File: src/rtl/spi_ctrlr.sv
// SPI byte-stream register controller: 2-byte command/data
// transactions mapping a chip ID, switches and LEDs.
module spi_ctrlr #(
  parameter logic [7:0] CHIP_ID = 8'h07
) (
  input  logic        clk,
  input  logic        rst,
  input  logic [15:0] switches,
  output logic [15:0] leds,
  input  logic        new_data,
  input  logic [7:0]  din,
  output logic [7:0]  dout
);

  typedef enum logic [1:0] {
    IDLE,
    WR_DATA,
    RD_DUMMY
  } state_e;

  state_e      state_q, state_d;
  logic [6:0]  addr_q, addr_d;
  logic [7:0]  led_lo_q, led_lo_d;
  logic [7:0]  led_hi_q, led_hi_d;
  logic [7:0]  dout_q, dout_d;
  logic [15:0] sw_meta_q, sw_sync_q;
  logic [7:0]  rd_data;

  always_ff @(posedge clk or negedge rst) begin
    if (!rst) begin
      state_q   <= IDLE;
      addr_q    <= '0;
      led_lo_q  <= '0;
      led_hi_q  <= '0;
      dout_q    <= '0;
      sw_meta_q <= '0;
      sw_sync_q <= '0;
    end else begin
      state_q   <= state_d;
      addr_q    <= addr_d;
      led_lo_q  <= led_lo_d;
      led_hi_q  <= led_hi_d;
      dout_q    <= dout_d;
      sw_meta_q <= switches;
      sw_sync_q <= sw_meta_q;
    end
  end

  // Read decode uses the address in the command byte itself
  always_comb begin
    rd_data = 8'h00;
    unique case (din[6:0])
      7'h00:   rd_data = CHIP_ID;
      7'h01:   rd_data = sw_sync_q[7:0];
      7'h02:   rd_data = sw_sync_q[15:8];
      7'h03:   rd_data = led_lo_q;
      7'h04:   rd_data = led_hi_q;
      default: rd_data = 8'h00;
    endcase
  end

  always_comb begin
    state_d  = state_q;
    addr_d   = addr_q;
    led_lo_d = led_lo_q;
    led_hi_d = led_hi_q;
    dout_d   = dout_q;
    if (new_data) begin
      unique case (state_q)
        IDLE: begin
          if (din[7]) begin
            dout_d  = rd_data;
            state_d = RD_DUMMY;
          end else begin
            addr_d  = din[6:0];
            state_d = WR_DATA;
          end
        end
        WR_DATA: begin
          if (addr_q == 7'h03) led_lo_d = din;
          if (addr_q == 7'h04) led_hi_d = din;
          state_d = IDLE;
        end
        RD_DUMMY: state_d = IDLE;
        default:  state_d = IDLE;
      endcase
    end
  end

  assign leds = {led_hi_q, led_lo_q};
  assign dout = dout_q;

endmodule

File: config.mk
export PLATFORM = ihp-sg13g2
export DESIGN_NAME = spi_ctrlr
export DESIGN_NICKNAME = d
export VERILOG_FILES = /design/src/rtl/spi_ctrlr.sv
export SDC_FILE = /design/constraint.sdc
export NUM_CORES = 1
export LEC_CHECK = 0
export ABC_AREA = 1
export BUFFER_PORTS_ARGS = -buffer_cell sg13g2_buf_2
export CAP_MARGIN = 10
export CORE_MARGIN = 20
export CORE_UTILIZATION = 30
export DETAILED_ROUTE_END_ITERATION = 7
export PLACE_DENSITY = 0.57
export RECOVER_POWER = 50
export SYNTH_ARGS = -nofsm -noshare
export SYNTH_HDL_FRONTEND = slang
export SYNTH_SLANG_ARGS = --single-unit
File: constraint.sdc
create_clock -name clk -period 2.25 [get_ports clk]
set_input_delay 0.45 -clock clk [delete_from_list [all_inputs] [get_ports clk]]
set_output_delay 0.45 -clock clk [all_outputs]
set_load 0.02 [all_outputs]
==> results.md, run 1 <==
Timing:
- After layout, the worst path uses 51.9% of the clock period.
- The worst slew margin relative to its limit is 87.8%.
- Setup repair after global routing left no endpoint under its margin.
- The max-fanout violation count is 1.
- The accumulated negative setup slack is 0 ns.
- The post-route worst setup slack is about 1.1 ns.
- The number of hold-slack violations in the final timing report was 0.
- At the pin with the least slew margin, the transition time is roughly 0.31 ns.
- The smallest hold slack is 0.192 ns.
- The largest clock skew in the final design is 0.00323 ns.
- The clock period could shrink to roughly 1.2 ns.
- The max-slew violation total from the final report is 0.
- Setup violations remaining at the end of the flow were counted as 0.
- Derived from the worst setup path, the maximum achievable clock frequency is 856 MHz.

Synth:
- The synthesized design contains 65 register bits.
- The sequential-to-total area share from yosys stat is 69.0%.
- The number of different library cells used by synthesis comes to 22.
- Synthesis produced about 230 cells.
- Dividing the synthesized area by the synthesized cell count gives approximately 20 sq um.
- For this run, the number of Yosys warnings is 1.
- Counting every net in the synthesized netlist gives 256.
- The cell area that synthesis handed to floorplanning was 4620 sq um.

Global routing:
- The pin count of the biggest net entering global routing is 17.
- The combined global-route utilization of all metal layers is under 10%.
- The wire length of the first global-routing pass is between 10000 and 15000 um.
- After global routing the overflow that remains totals 0.
- The number of antenna violations at the first check in global routing is 0.
- The via count of the first global-routing pass is roughly 1900.

Drt:
- The total wire length is 8520 um.
- Dividing the detail-routed wire length by the instance count gives between 20 and 30 um.
- Once detail routing completed, the nets flagged for antenna violations numbered 0.
- The routed layout has 1838 vias.
- The first detailed-routing pass took 4 iterations.
- For this run, design rule violations remaining after detail routing come to 0.
- The number of vias per cell after detailed routing is ~5.7.
- For this block, the initial DRC count from the detailed router was between 80 and 90.

Worst hold path:
- In this run the worst hold path is classified as reg -> reg.

Placed design:
- The final weighted congestion in routability-driven placement is 0.491.
- The detailed placer's ending HPWL is 6630 um.
- Prior to clock tree synthesis, the placed netlist has a worst setup slack of roughly 0.77 ns.
- The number of buffers inserted by port buffering is 50.

Pwr:
- The total leakage power is about 610 nW.
- The power density over cell area is roughly 540 nW/um^2.
- Of the total power, registers draw just over 60%.
- The worst supply voltage drop on vdd is approximately 0.0071 V.
- The clock network fraction of total power is between 20 and 30%.
- Cell internal power was estimated by the tool at 0.00245 W.
- Net switching is a little under a fifth of the power.
- The combinational group share of total power is 10.3%.
- The total net switching power is ~0.00057 W.

Floorplan:
- The core region is 15000 sq um.
- For this floorplan the total number of well-tap instances is 0.
- The number of standard-cell rows in the floorplan is 32.
- For this design the top-level I/O count stands at 51.
- In this run the vertical extent of the chip is about 160 um.
- The die area is 26900 sq um.
- The die is about 160 um wide.
- The initial utilization of the core area, before any placement, comes to between 30 and 40%.

Worst setup path:
- The setup slack of the most critical reg-to-reg path is about 1.1 ns.
- Traced cell by cell, the critical path runs through buf_1 -> buf_1 -> buf_1 -> buf_1.
- On the critical path, the stage with the largest delay is an instance of buf_1.
- The largest delay contributor family on the critical path is buffers and inverters.
- The delay of the slowest critical-path stage is 0.26 ns.
- The cell with the most instances on the worst path is buf_1.
- The sort of element at the end of the critical path is an async pin.
- For the worst setup path, the data required time is ~2.4 ns.
- Along the worst path, the maximum fanout reaches 8.
- The kind of start point of the critical path is an input pin.
- Together, buffers and inverters on the worst path number 4.
- The arrival time at the worst endpoint is between 1 and 1.5 ns.
- The worst setup path category is in -> async.

Clock network:
- The total of hold buffers inserted after clock tree synthesis is 0.
- The largest buffer count on any clock path is 2.
- TritonCTS built the clock tree.
- After clock tree synthesis, the repair step resized 0 gates.
- In this run the clock root is driven by a buf_4.
- The count of clock tree sinks is 65.
- The total setup buffers inserted after CTS is 0.
- The clock slew at the register clock pins of the worst setup and hold paths is roughly 0.030 ns.
- The number of levels the H-tree was split into is 4.
- The number of buffers created by CTS is 17.
- The clock latency of the later-clocked register in the worst-skew pair is 0.33 ns.

Job:
- Max-cap violations in this run came to 0.

Cells and area:
- The count of nets after finishing is about 340.
- At the end of the flow the core is filled with cells to ~37%.
- From synthesis to final layout, the design area changed by 21.4%.
- The total area of multi-input combinational cells is around 1300 sq um.
- The fraction of final layout cells sized beyond drive strength 1 is approximately 25%.
- The most common cell after layout, fill and taps aside is dfrbpq_1.
- The library cells used most frequently in the layout, excluding fill and tap cells, are dfrbpq_1, buf_2, nand2_1, inv_1, nand3_1.
- The count of filler cells inserted in the layout is 969.
- The sequential cell area in the final layout is about 3200 sq um.
- 0 antenna diodes ended up in the layout.

Run status:
- The checks that failed: max-fanout violations.
- The run finished, with violations left.
## state kept, by name (all words and copies together) (netlist names)
name and cells:
dout 8, sw_sync_q 16, state_q 2, led_hi_q 8, sw_meta_q 16, led_lo_q 8, addr_q 7
## area by class of cell
| type | count | share of cell area, % |
|---|---|---|
| sequential | 65 | 56.8 |
| timing repair buffer | 70 | 10.7 |
| clock buffer | 17 | 6.99 |
| inverter | 17 | 1.78 |
| multi-input combinational | 139 | 22.3 |
| clock inverter | 15 | 1.46 |
## power groups by stage
stage	logic, W	clock network [W]	registers (W)
final	0.000313	0.000885	0.00183
after global routing	0.000342	0.000944	0.00184
after CTS	0.000321	0.000904	0.00183
after detailed placement	0.000319	0	0.00184
after global placement	0.000316	0	0.00184
after floorplan	0.000125	0	0.00187
## synth_stat cells
cell type  instances  area share, %
nor3_1             5           0.98
nor2_1             6           0.94
buf_2              2           0.39
buf_1              3           0.47
a21oi_1            5           0.98
nand4_1            1           0.24
dfrbpq_1          65             69
inv_1             15            1.8
nand2b_1           8            1.6
nor4_1             1           0.24
nor3_2             3            1.1
o21ai_1           25            4.9
nand2_1           32            5.0
nor2b_1           13            2.6
inv_4              1           0.24
nand3_1           30            5.9
nand2_2            2           0.47
buf_4              3           0.94
nor2_2             1           0.24
nand2b_2           1           0.31
nor2b_2            6            1.7
inv_2              1           0.16
## cells by family (layout without fill, tap and decap cells)
group / count (synthesis) / in the layout / synth area share, %
compound gates: 30 / 30 / 5.89
simple gates: 109 / 109 / 21.2
buf+inv: 25 / 119 / 3.97
flops: 65 / 65 / 69.0
## path summary, 6_finish.rpt
check	start	to	cells after the start
min in group asynchronous	rst	sw_sync_q[5]$_DFF_PN0_	1
worst max-delay path	rst	addr_q[0]$_DFFE_PN0P_	4
max in group clk	din[6]	dout[1]$_DFFE_PN0P_	10
worst max register to register	state_q[0]$_DFFE_PN0P_	dout[1]$_DFFE_PN0P_	7
worst min register to register	sw_meta_q[7]$_DFF_PN0_	sw_sync_q[7]$_DFF_PN0_	0
worst min-delay path	sw_meta_q[7]$_DFF_PN0_	sw_sync_q[7]$_DFF_PN0_	0
## metal layers
| layer | vias up | wire length, um | GRT usage, % |
|---|---|---|---|
| Metal1 | 983 | - | - |
| Metal2 | 843 | 4460 | 10.4 |
| Metal3 | 12 | 3990 | 7.57 |
| Metal4 | 0 | 64 | 0 |
| Metal5 | - | 0 | 0 |
## metrics by stage
| stage | power (W) | instances | cell area (sq um) |
|---|---|---|---|
| floorplan | 0.00199 | 229 | 4620 |
| global placement | 0.00216 | 291 | 5140 |
| detailed placement | 0.00216 | 291 | 5140 |
| CTS | 0.00305 | 323 | 5610 |
| global route | 0.00312 | 323 | 5600 |
| finish | 0.00302 | 323 | 5600 |
Power figures use the tool's default switching activity.
==> inputs of run 2 (changes only) <==
--- a/config.mk
+++ b/config.mk
@@ -11,7 +11,7 @@
 export CORE_MARGIN = 20
 export CORE_UTILIZATION = 30
 export DETAILED_ROUTE_END_ITERATION = 7
-export PLACE_DENSITY = 0.57
+export PLACE_DENSITY = 0.59
 export RECOVER_POWER = 50
 export SYNTH_ARGS = -nofsm -noshare
 export SYNTH_HDL_FRONTEND = slang
==> constraint.sdc (replaced) <==
create_clock -name clk -period 1.03 [get_ports clk]
set_input_delay 0.206 -clock clk [delete_from_list [all_inputs] [get_ports clk]]
set_output_delay 0.206 -clock clk [all_outputs]
set_load 0.02 [all_outputs]
==> results.md, run 2 (same netlist as run 1, synthesis figures left out) <==
Placed design:
- The count of buffers added on input and output ports is 50.
- The detailed placer's ending HPWL is about 6800 um.
- The final weighted congestion in routability-driven placement is 0.493.
- The number of placed cells counting well taps is around 310.

Timing:
- The final setup violation count is 0.
- The largest clock skew in the final design is ~0.0044 ns.
- Derived from the worst setup path, the maximum achievable clock frequency is approximately 1000 MHz.
- In this run the tightest slew margin relative to its limit is between 90% and 100%.
- The max-fanout violation count is 1.
- The number of hold-slack violations in the final timing report was 0.
- Setup repair after global routing could not meet its margin everywhere.
- The smallest hold slack is 0.0579 ns.
- The actual slew at the worst max-slew pin is between 0.2 and 0.25 ns.
- The clock period minus final worst setup slack is around 1 ns.
- After layout, the worst path uses a little over nine tenths of the clock period.
- The max-slew violation total from the final report is 0.

Clock network:
- TritonCTS created 17 clock buffers.
- After clock tree synthesis, the clock-pin slew on the worst setup and hold paths is 0.03 ns.
- The count of clock tree sinks is 65.
- The later pin in the worst-skew pair is clocked with a latency of around 0.33 ns.
- TritonCTS built the clock tree.
- The cell sitting at the root of the clock tree is a buf_4.
- The clock passes through at most 2 buffers.
- The number of levels the H-tree was split into is 4.

Drt:
- The remaining antenna violation count after routing is 0.
- The number of remaining DRC errors is 0.
- The wire length on Metal2 is between 4000 and 5000 um.
- The detailed router placed 1973 vias in this run.
- Wires add up to about 8800 um.
- The length of routed Metal3 wiring is ~4200 um.
- The routed design uses between 90 and 100 um of Metal4 wire.
- The uppermost signal routing layer after detailed routing is Metal4.
- In this run, the number of DRC markers left after iteration 0 of detailed routing was 80.
- The total iterations of the first detailed-routing run is 4.
- Dividing the detail-routed via count by the number of cells gives 5.44.
- Dividing the detail-routed wire length by the instance count gives between 20 and 25 um.

Floorplan:
- In this run the horizontal extent of the chip is roughly 160 um.
- The die span in y is roughly 160 um.
- The effective utilization at floorplan is a little under a third.
- The total number of tap cells is 0.
- The die area is 26900 sq um.
- The area of the core region is 15000 sq um.
- For this design the top-level I/O count stands at 51.
- The number of standard-cell rows in the floorplan is 32.

Cells and area:
- Leaving out fill and tap cells, the most frequent cell in the layout is dfrbpq_1.
- In the final layout, the registers with the most flip-flops are sw_meta_q x16, sw_sync_q x16.
- The fraction of final layout cells sized beyond drive strength 1 is 27.3%.
- Leaving out fill and tap cells, the most frequent cells in the layout are dfrbpq_1, buf_2, nand2_1, inv_1, nand3_1.
- Once layout is complete, the utilization of the core stands at about two fifths.
- After filler insertion, the fill cell instance count of the layout stands at between 900 and 1000.
- The count of nets after finishing is between 300 and 400.
- The total area of multi-input combinational cells is 1260 sq um.
- The sequential cell area in the final layout is between 3000 and 4000 sq um.
- The antenna diode instance count is 0.
- Excluding fillers, the count of instances in the completed layout stands at 363.
- The area growth from synthesis to layout is 32.2%.

Run status:
- The run finished, with violations left.
- The final reports fail on max-fanout violations.

Global routing:
- The via count of the first global-routing pass is 2188.
- The final global-route overflow total is 0.
- The number of antenna violations at the first check in global routing is 0.
- The pin count of the biggest net entering global routing is 17.
- The first global-routing pass estimated 13600 um of wire.
- Global routing used under 10% of the available tracks.

Worst setup path:
- The arrival time at the worst endpoint is ~1.2 ns.
- For the worst setup path, the data required time is roughly 1.2 ns.
- The kind of start point of the critical path is a flop.
- The worst setup path is captured at a flop.
- The critical path in this run is classified as reg -> reg.
- The top fanout value on the critical path is 4.

Worst hold path:
- The path class of the lowest-slack min-delay path is in -> reg.

Pwr:
- The total leakage power is 590 nW.
- The overall power after layout is 0.00668 W.
- The worst supply voltage drop on vdd is ~0.019 V.
- The power density over cell area is about 1100 nW/um^2.

Job:
- The number of max-cap violations is 0.
-- run 2: area by class of cell --
cell class                      count  share of cell area [%]
Sequential cell                    65                    52.2
Multi-Input combinational cell    139                    20.7
Timing Repair Buffer              110                    17.7
Clock buffer                       17                    6.42
Inverter                           17                    1.63
Clock inverter                     15                    1.34
-- run 2: power by group --
| group | internal [W] | switching (W) | total [W] |
|---|---|---|---|
| logic | 0.000360 | 0.000397 | 0.000757 |
| registers | 0.00384 | 0.000137 | 0.00397 |
| clock network | 0.00121 | 0.000735 | 0.00195 |
| total | 0.00541 | 0.00127 | 0.00668 |
-- run 2: timing repair --
| item | CTS | global route |
|---|---|---|
| cloned | 0 | 0 |
| endpoints found under the hold margin | 16 | 0 |
| gates resized for setup | 0 | 4 |
| pin swaps | 1 | 2 |
| endpoints found under the setup margin | 2 | 12 |
| hold buffers | 16 | 0 |
| setup buffers | 1 | 2 |
-- run 2: per-stage QoR --
| stage | setup slack, ns | cell area (sq um) | setup TNS [ns] |
|---|---|---|---|
| finish | 0.0275 | 6110 | 0 |
| global route | -0.0764 | 6110 | -0.432 |
| CTS | 0.0311 | 6140 | 0 |
| detailed placement | -0.0963 | 5400 | -0.496 |
| global placement | -0.0793 | 5400 | -0.497 |
| floorplan | 0.121 | 4620 | 0 |
-- run 2: worst paths after layout --
check	from	endpoint	slack [ns]	depth (start not counted)
worst max-delay path	state_q[1]$_DFFE_PN0P_	led_lo_q[6]$_DFFE_PN0P_	0.03	7
worst min-delay path	new_data	state_q[0]$_DFFE_PN0P_	0.06	2
worst max register to register	state_q[1]$_DFFE_PN0P_	led_lo_q[6]$_DFFE_PN0P_	0.03	7
worst min register to register	sw_meta_q[10]$_DFF_PN0_	sw_sync_q[10]$_DFF_PN0_	0.19	0
max in group asynchronous	rst	sw_sync_q[14]$_DFF_PN0_	0.35	3
min in group asynchronous	rst	sw_meta_q[15]$_DFF_PN0_	0.21	1
-- run 2: routing by layer --
layer | track usage [%] | up-vias
Metal1 | - | 1065
Metal4 | 0 | 0
Metal5 | 0 | -
Metal3 | 8.35 | 17
Metal2 | 10.3 | 891
-- run 2: critical path, stage by stage (launching register included) --
cell and delay, ns:
dfrbpq_1 0.18, inv_1 0.05, nand2_1 0.09, nor3_2 0.09
nand4_1 0.15, buf_1 0.11, buf_1 0.10, o21ai_1 0.11
==> inputs of run 3 (changes only) <==
--- a/config.mk
+++ b/config.mk
@@ -16,3 +16,4 @@
 export SYNTH_ARGS = -nofsm -noshare
 export SYNTH_HDL_FRONTEND = slang
 export SYNTH_SLANG_ARGS = --single-unit
+export TNS_END_PERCENT = 1
==> constraint.sdc (replaced) <==
create_clock -name clk -period 1.03 [get_ports clk]
set_input_delay 0 -clock clk [delete_from_list [all_inputs] [get_ports clk]]
set_output_delay 0 -clock clk [all_outputs]
set_load 0.02 [all_outputs]
==> results.md, run 3 (same netlist as run 1, synthesis figures left out) <==
Pwr:
- The clock network is responsible for 29.2% of the overall power.
- The total leakage power is 585 nW.
- Sequential cells burn around three fifths of the power.
- The cell-internal power is 0.00543 W.
- Net switching is between 10% and 20% of the power.
- The worst supply voltage drop on vdd is approximately 0.01 V.
- The combinational group share of total power is a little under an eighth.
- The total net switching power is about 0.0013 W.
- In this run the power density over the cells is about 1100 nW/um^2.
- The overall power after layout is 0.00671 W.

Drt:
- After detailed routing, the average wire length per cell comes to roughly 24 um.
- The count of nets left with antenna violations once routing finished came out at 0.
- The number of vias per cell after detailed routing is 5.51.
- The total iterations of the first detailed-routing run is 4.
- The number of remaining DRC errors is 0.
- The via count is approximately 2000.
- The number of DRC markers in iteration 0 is between 60 and 70.
- The routed design has just under 9000 um of wire.

Worst setup path:
- The startpoint of the lowest-slack register-to-register path is state_q[1]$_DFFE_PN0P_.
- The number of buffer and inverter stages on the critical path is 3.
- In this design, the stage delay of the slowest critical-path cell is ~0.18 ns.
- The kind of cell with the highest combined delay along the critical path is buffers and inverters.
- The worst-path cell with the longest stage delay is dfrbpq_1.
- The kind of start point of the critical path is a flop.
- The signal on the critical path passes through inv_1 -> nand2_2 -> nor3_1 -> nand4_1 -> buf_2 -> buf_4 -> o21ai_1.
- The arrival time at the worst endpoint is around 1.2 ns.
- STA classifies the critical path endpoint as a flop.
- The most critical setup path has its startpoint at state_q[1]$_DFFE_PN0P_.
- The critical path is of the reg -> reg type.
- In this run the worst path has a maximum fanout of 8.
- For the worst setup path, the data required time is around 1.2 ns.

Placed design:
- The final weighted congestion in routability-driven placement is 0.495.
- The number of buffers inserted by port buffering is 50.
- Including well taps, the total number of placed cells is roughly 310.
- Once detailed placement completed, the half-perimeter wirelength came to about 7000 um.
- The instance area after placement is between 5000 and 6000 sq um.

Global routing:
- The via count of the first global-routing pass is between 2000 and 2500.
- Entering global routing, the biggest net connects 17 pins.
- The first global-routing pass estimated roughly 14000 um of wire.
- The number of antenna violations at the first check in global routing is 0.
- The combined global-route utilization of all metal layers is between 4 and 5%.
- The total overflow left after global routing is 0.

Cells and area:
- The layout overhead on the synthesized area is 34.0%.
- For this run, the number of standard cells in the final layout without fillers is 366.
- The most common cell after layout, fill and taps aside is dfrbpq_1.
- In the layout the commonest cells are dfrbpq_1, buf_2, buf_1, nand2_1.
- Counting the fill cells in the layout gives around 940.
- In the final layout, the registers with the most flip-flops are sw_meta_q x16, sw_sync_q x16.
- The post-route netlist has between 20% and 30% of its cells at a drive strength greater than 1.
- The repair_antennas step left the layout with diodes totalling 0.
- The post-route standard cell area excluding fillers is slightly above 6000 sq um.
- The count of nets after finishing is 380.

Timing:
- The max-fanout violation count is 1.
- The number of hold-slack violations in the final timing report is 0.
- Setup repair after global routing could not meet its margin everywhere.
- Dividing the final minimum period by the clock period gives a little over nine tenths.
- For this run, the top clock speed supported by timing is approximately 1000 MHz.
- The max-slew violation total from the final report is 0.
- At the pin with the least slew margin, the transition time is just under 0.3 ns.
- The largest clock skew in the final design is between 0.004 and 0.005 ns.
- The worst slew margin relative to its limit is 88.2%.
- The smallest hold slack is about 0.12 ns.
- Setup violations remaining at the end of the flow were counted as 0.
- The smallest clock period supported by the final layout is computed as about 1 ns.
- The accumulated negative setup slack is 0 ns.

Job:
- The number of max-cap violations is 0.

Run status:
- The run finished, with violations left.
- The checks that failed: max-fanout violations.

Clock network:
- Clock-pin slew was measured on the worst setup and hold paths at about 0.030 ns.
- In this run, CTS created clock tree buffers numbering 17.
- The clock tree root buffer cell is buf_4.
- No sink is reached through more buffers than the 2 on the longest clock path.
- CTS built an H-tree with a depth of 4.
- The clock drives between 60 and 70 sinks.
- TritonCTS built the clock tree.
- The clock latency of the later-clocked register in the worst-skew pair is between 0.3 and 0.4 ns.

Floorplan:
- The area of the core region is about 15000 sq um.
- The die area is between 20000 and 30000 sq um.
- The total number of tap cells is 0.
- The effective utilization at floorplan is 30.8%.
- During I/O placement, the number of pins put on the boundary was between 50 and 60.
- The horizontal die dimension is 164 um.
- Measured along the y axis, the die boundary spans 164 um.
- The floorplan has 32 rows.

Worst hold path:
- The launch point of the worst hold path is switches[5].
- The path class of the lowest-slack min-delay path is in -> reg.
-- run 3: cell types whose count changed in the layout (fill, tap and decap cells not counted) --
| cell | change |
|---|---|
| nand2_2 | +1 |
| nor2_2 | +1 |
| nand2_1 | -1 |
| nor3_1 | +1 |
| nor3_2 | -1 |
| dlygate4sd3_1 | +10 |
| nor2_1 | -1 |
| buf_4 | -2 |
| buf_2 | -9 |
| buf_1 | +4 |
-- run 3: worst register-to-register path: cells and delay by family, from the launching register on --
| family | cells | stage delay (ns) |
|---|---|---|
| and+or+nand+nor | 3 | 0.29 |
| buffers and inverters | 3 | 0.29 |
| AOI/OAI and AO/OA | 1 | 0.09 |
| DFF | 1 | 0.18 |
-- run 3: per-layer routing --
metal / wire length (um) / part of all wire [%] / GRT usage, % / vias to the layer above
Metal5: 0 / 0 / 0 / -
Metal4: 156 / 1.7 / 0.137 / 0
Metal3: 4190 / 47 / 7.97 / 27
Metal2: 4600 / 51 / 11.7 / 919
Metal1: - / - / - / 1071
-- run 3: per-stage QoR --
stage | setup WS (ns) | util, %
after floorplan | 0.167 | -
after global placement | 0.0303 | 35.3
after detailed placement | 0.0440 | 35.3
after CTS | 0.00966 | 41.3
after global routing | -0.0123 | 41.3
final | 0.0527 | 41.3
-- run 3: final timing paths --
check,endpoint,slack [ns],depth (start not counted)
worst min-delay path,sw_meta_q[5]$_DFF_PN0_,0.12,2
worst max register to register,led_lo_q[1]$_DFFE_PN0P_,0.05,7
worst max-delay path,led_lo_q[1]$_DFFE_PN0P_,0.05,7
worst min register to register,sw_sync_q[13]$_DFF_PN0_,0.19,0
min in group asynchronous,led_lo_q[4]$_DFFE_PN0P_,0.33,2
max in group asynchronous,sw_sync_q[13]$_DFF_PN0_,0.09,5
-- run 3: layout make-up --
| type | instances | area [sq um] | share of cell area [%] |
|---|---|---|---|
| multi-input combinational | 139 | 1260 | 20.4 |
| inverter | 17 | 99.8 | 1.61 |
| clock buffer | 17 | 392 | 6.33 |
| sequential | 65 | 3180 | 51.5 |
| clock inverter | 15 | 81.6 | 1.32 |
| timing repair buffer | 113 | 1160 | 18.8 |
-- run 3: repair_timing --
item                       4_1_cts  5_1_grt
hold endpoints to repair        40        0
setup endpoints to repair        0       13
resized for setup                0        5
hold buffers                    26        0
setup buffers                    0        0
-- run 3: power by group through the flow --
stage               combinational, W  sequential, W  clock (W)
floorplan                   0.000273        0.00409          0
global placement            0.000721        0.00402          0
detailed placement          0.000728        0.00402          0
CTS                         0.000793        0.00399    0.00199
global route                0.000858        0.00402    0.00211
finish                      0.000773        0.00398    0.00196
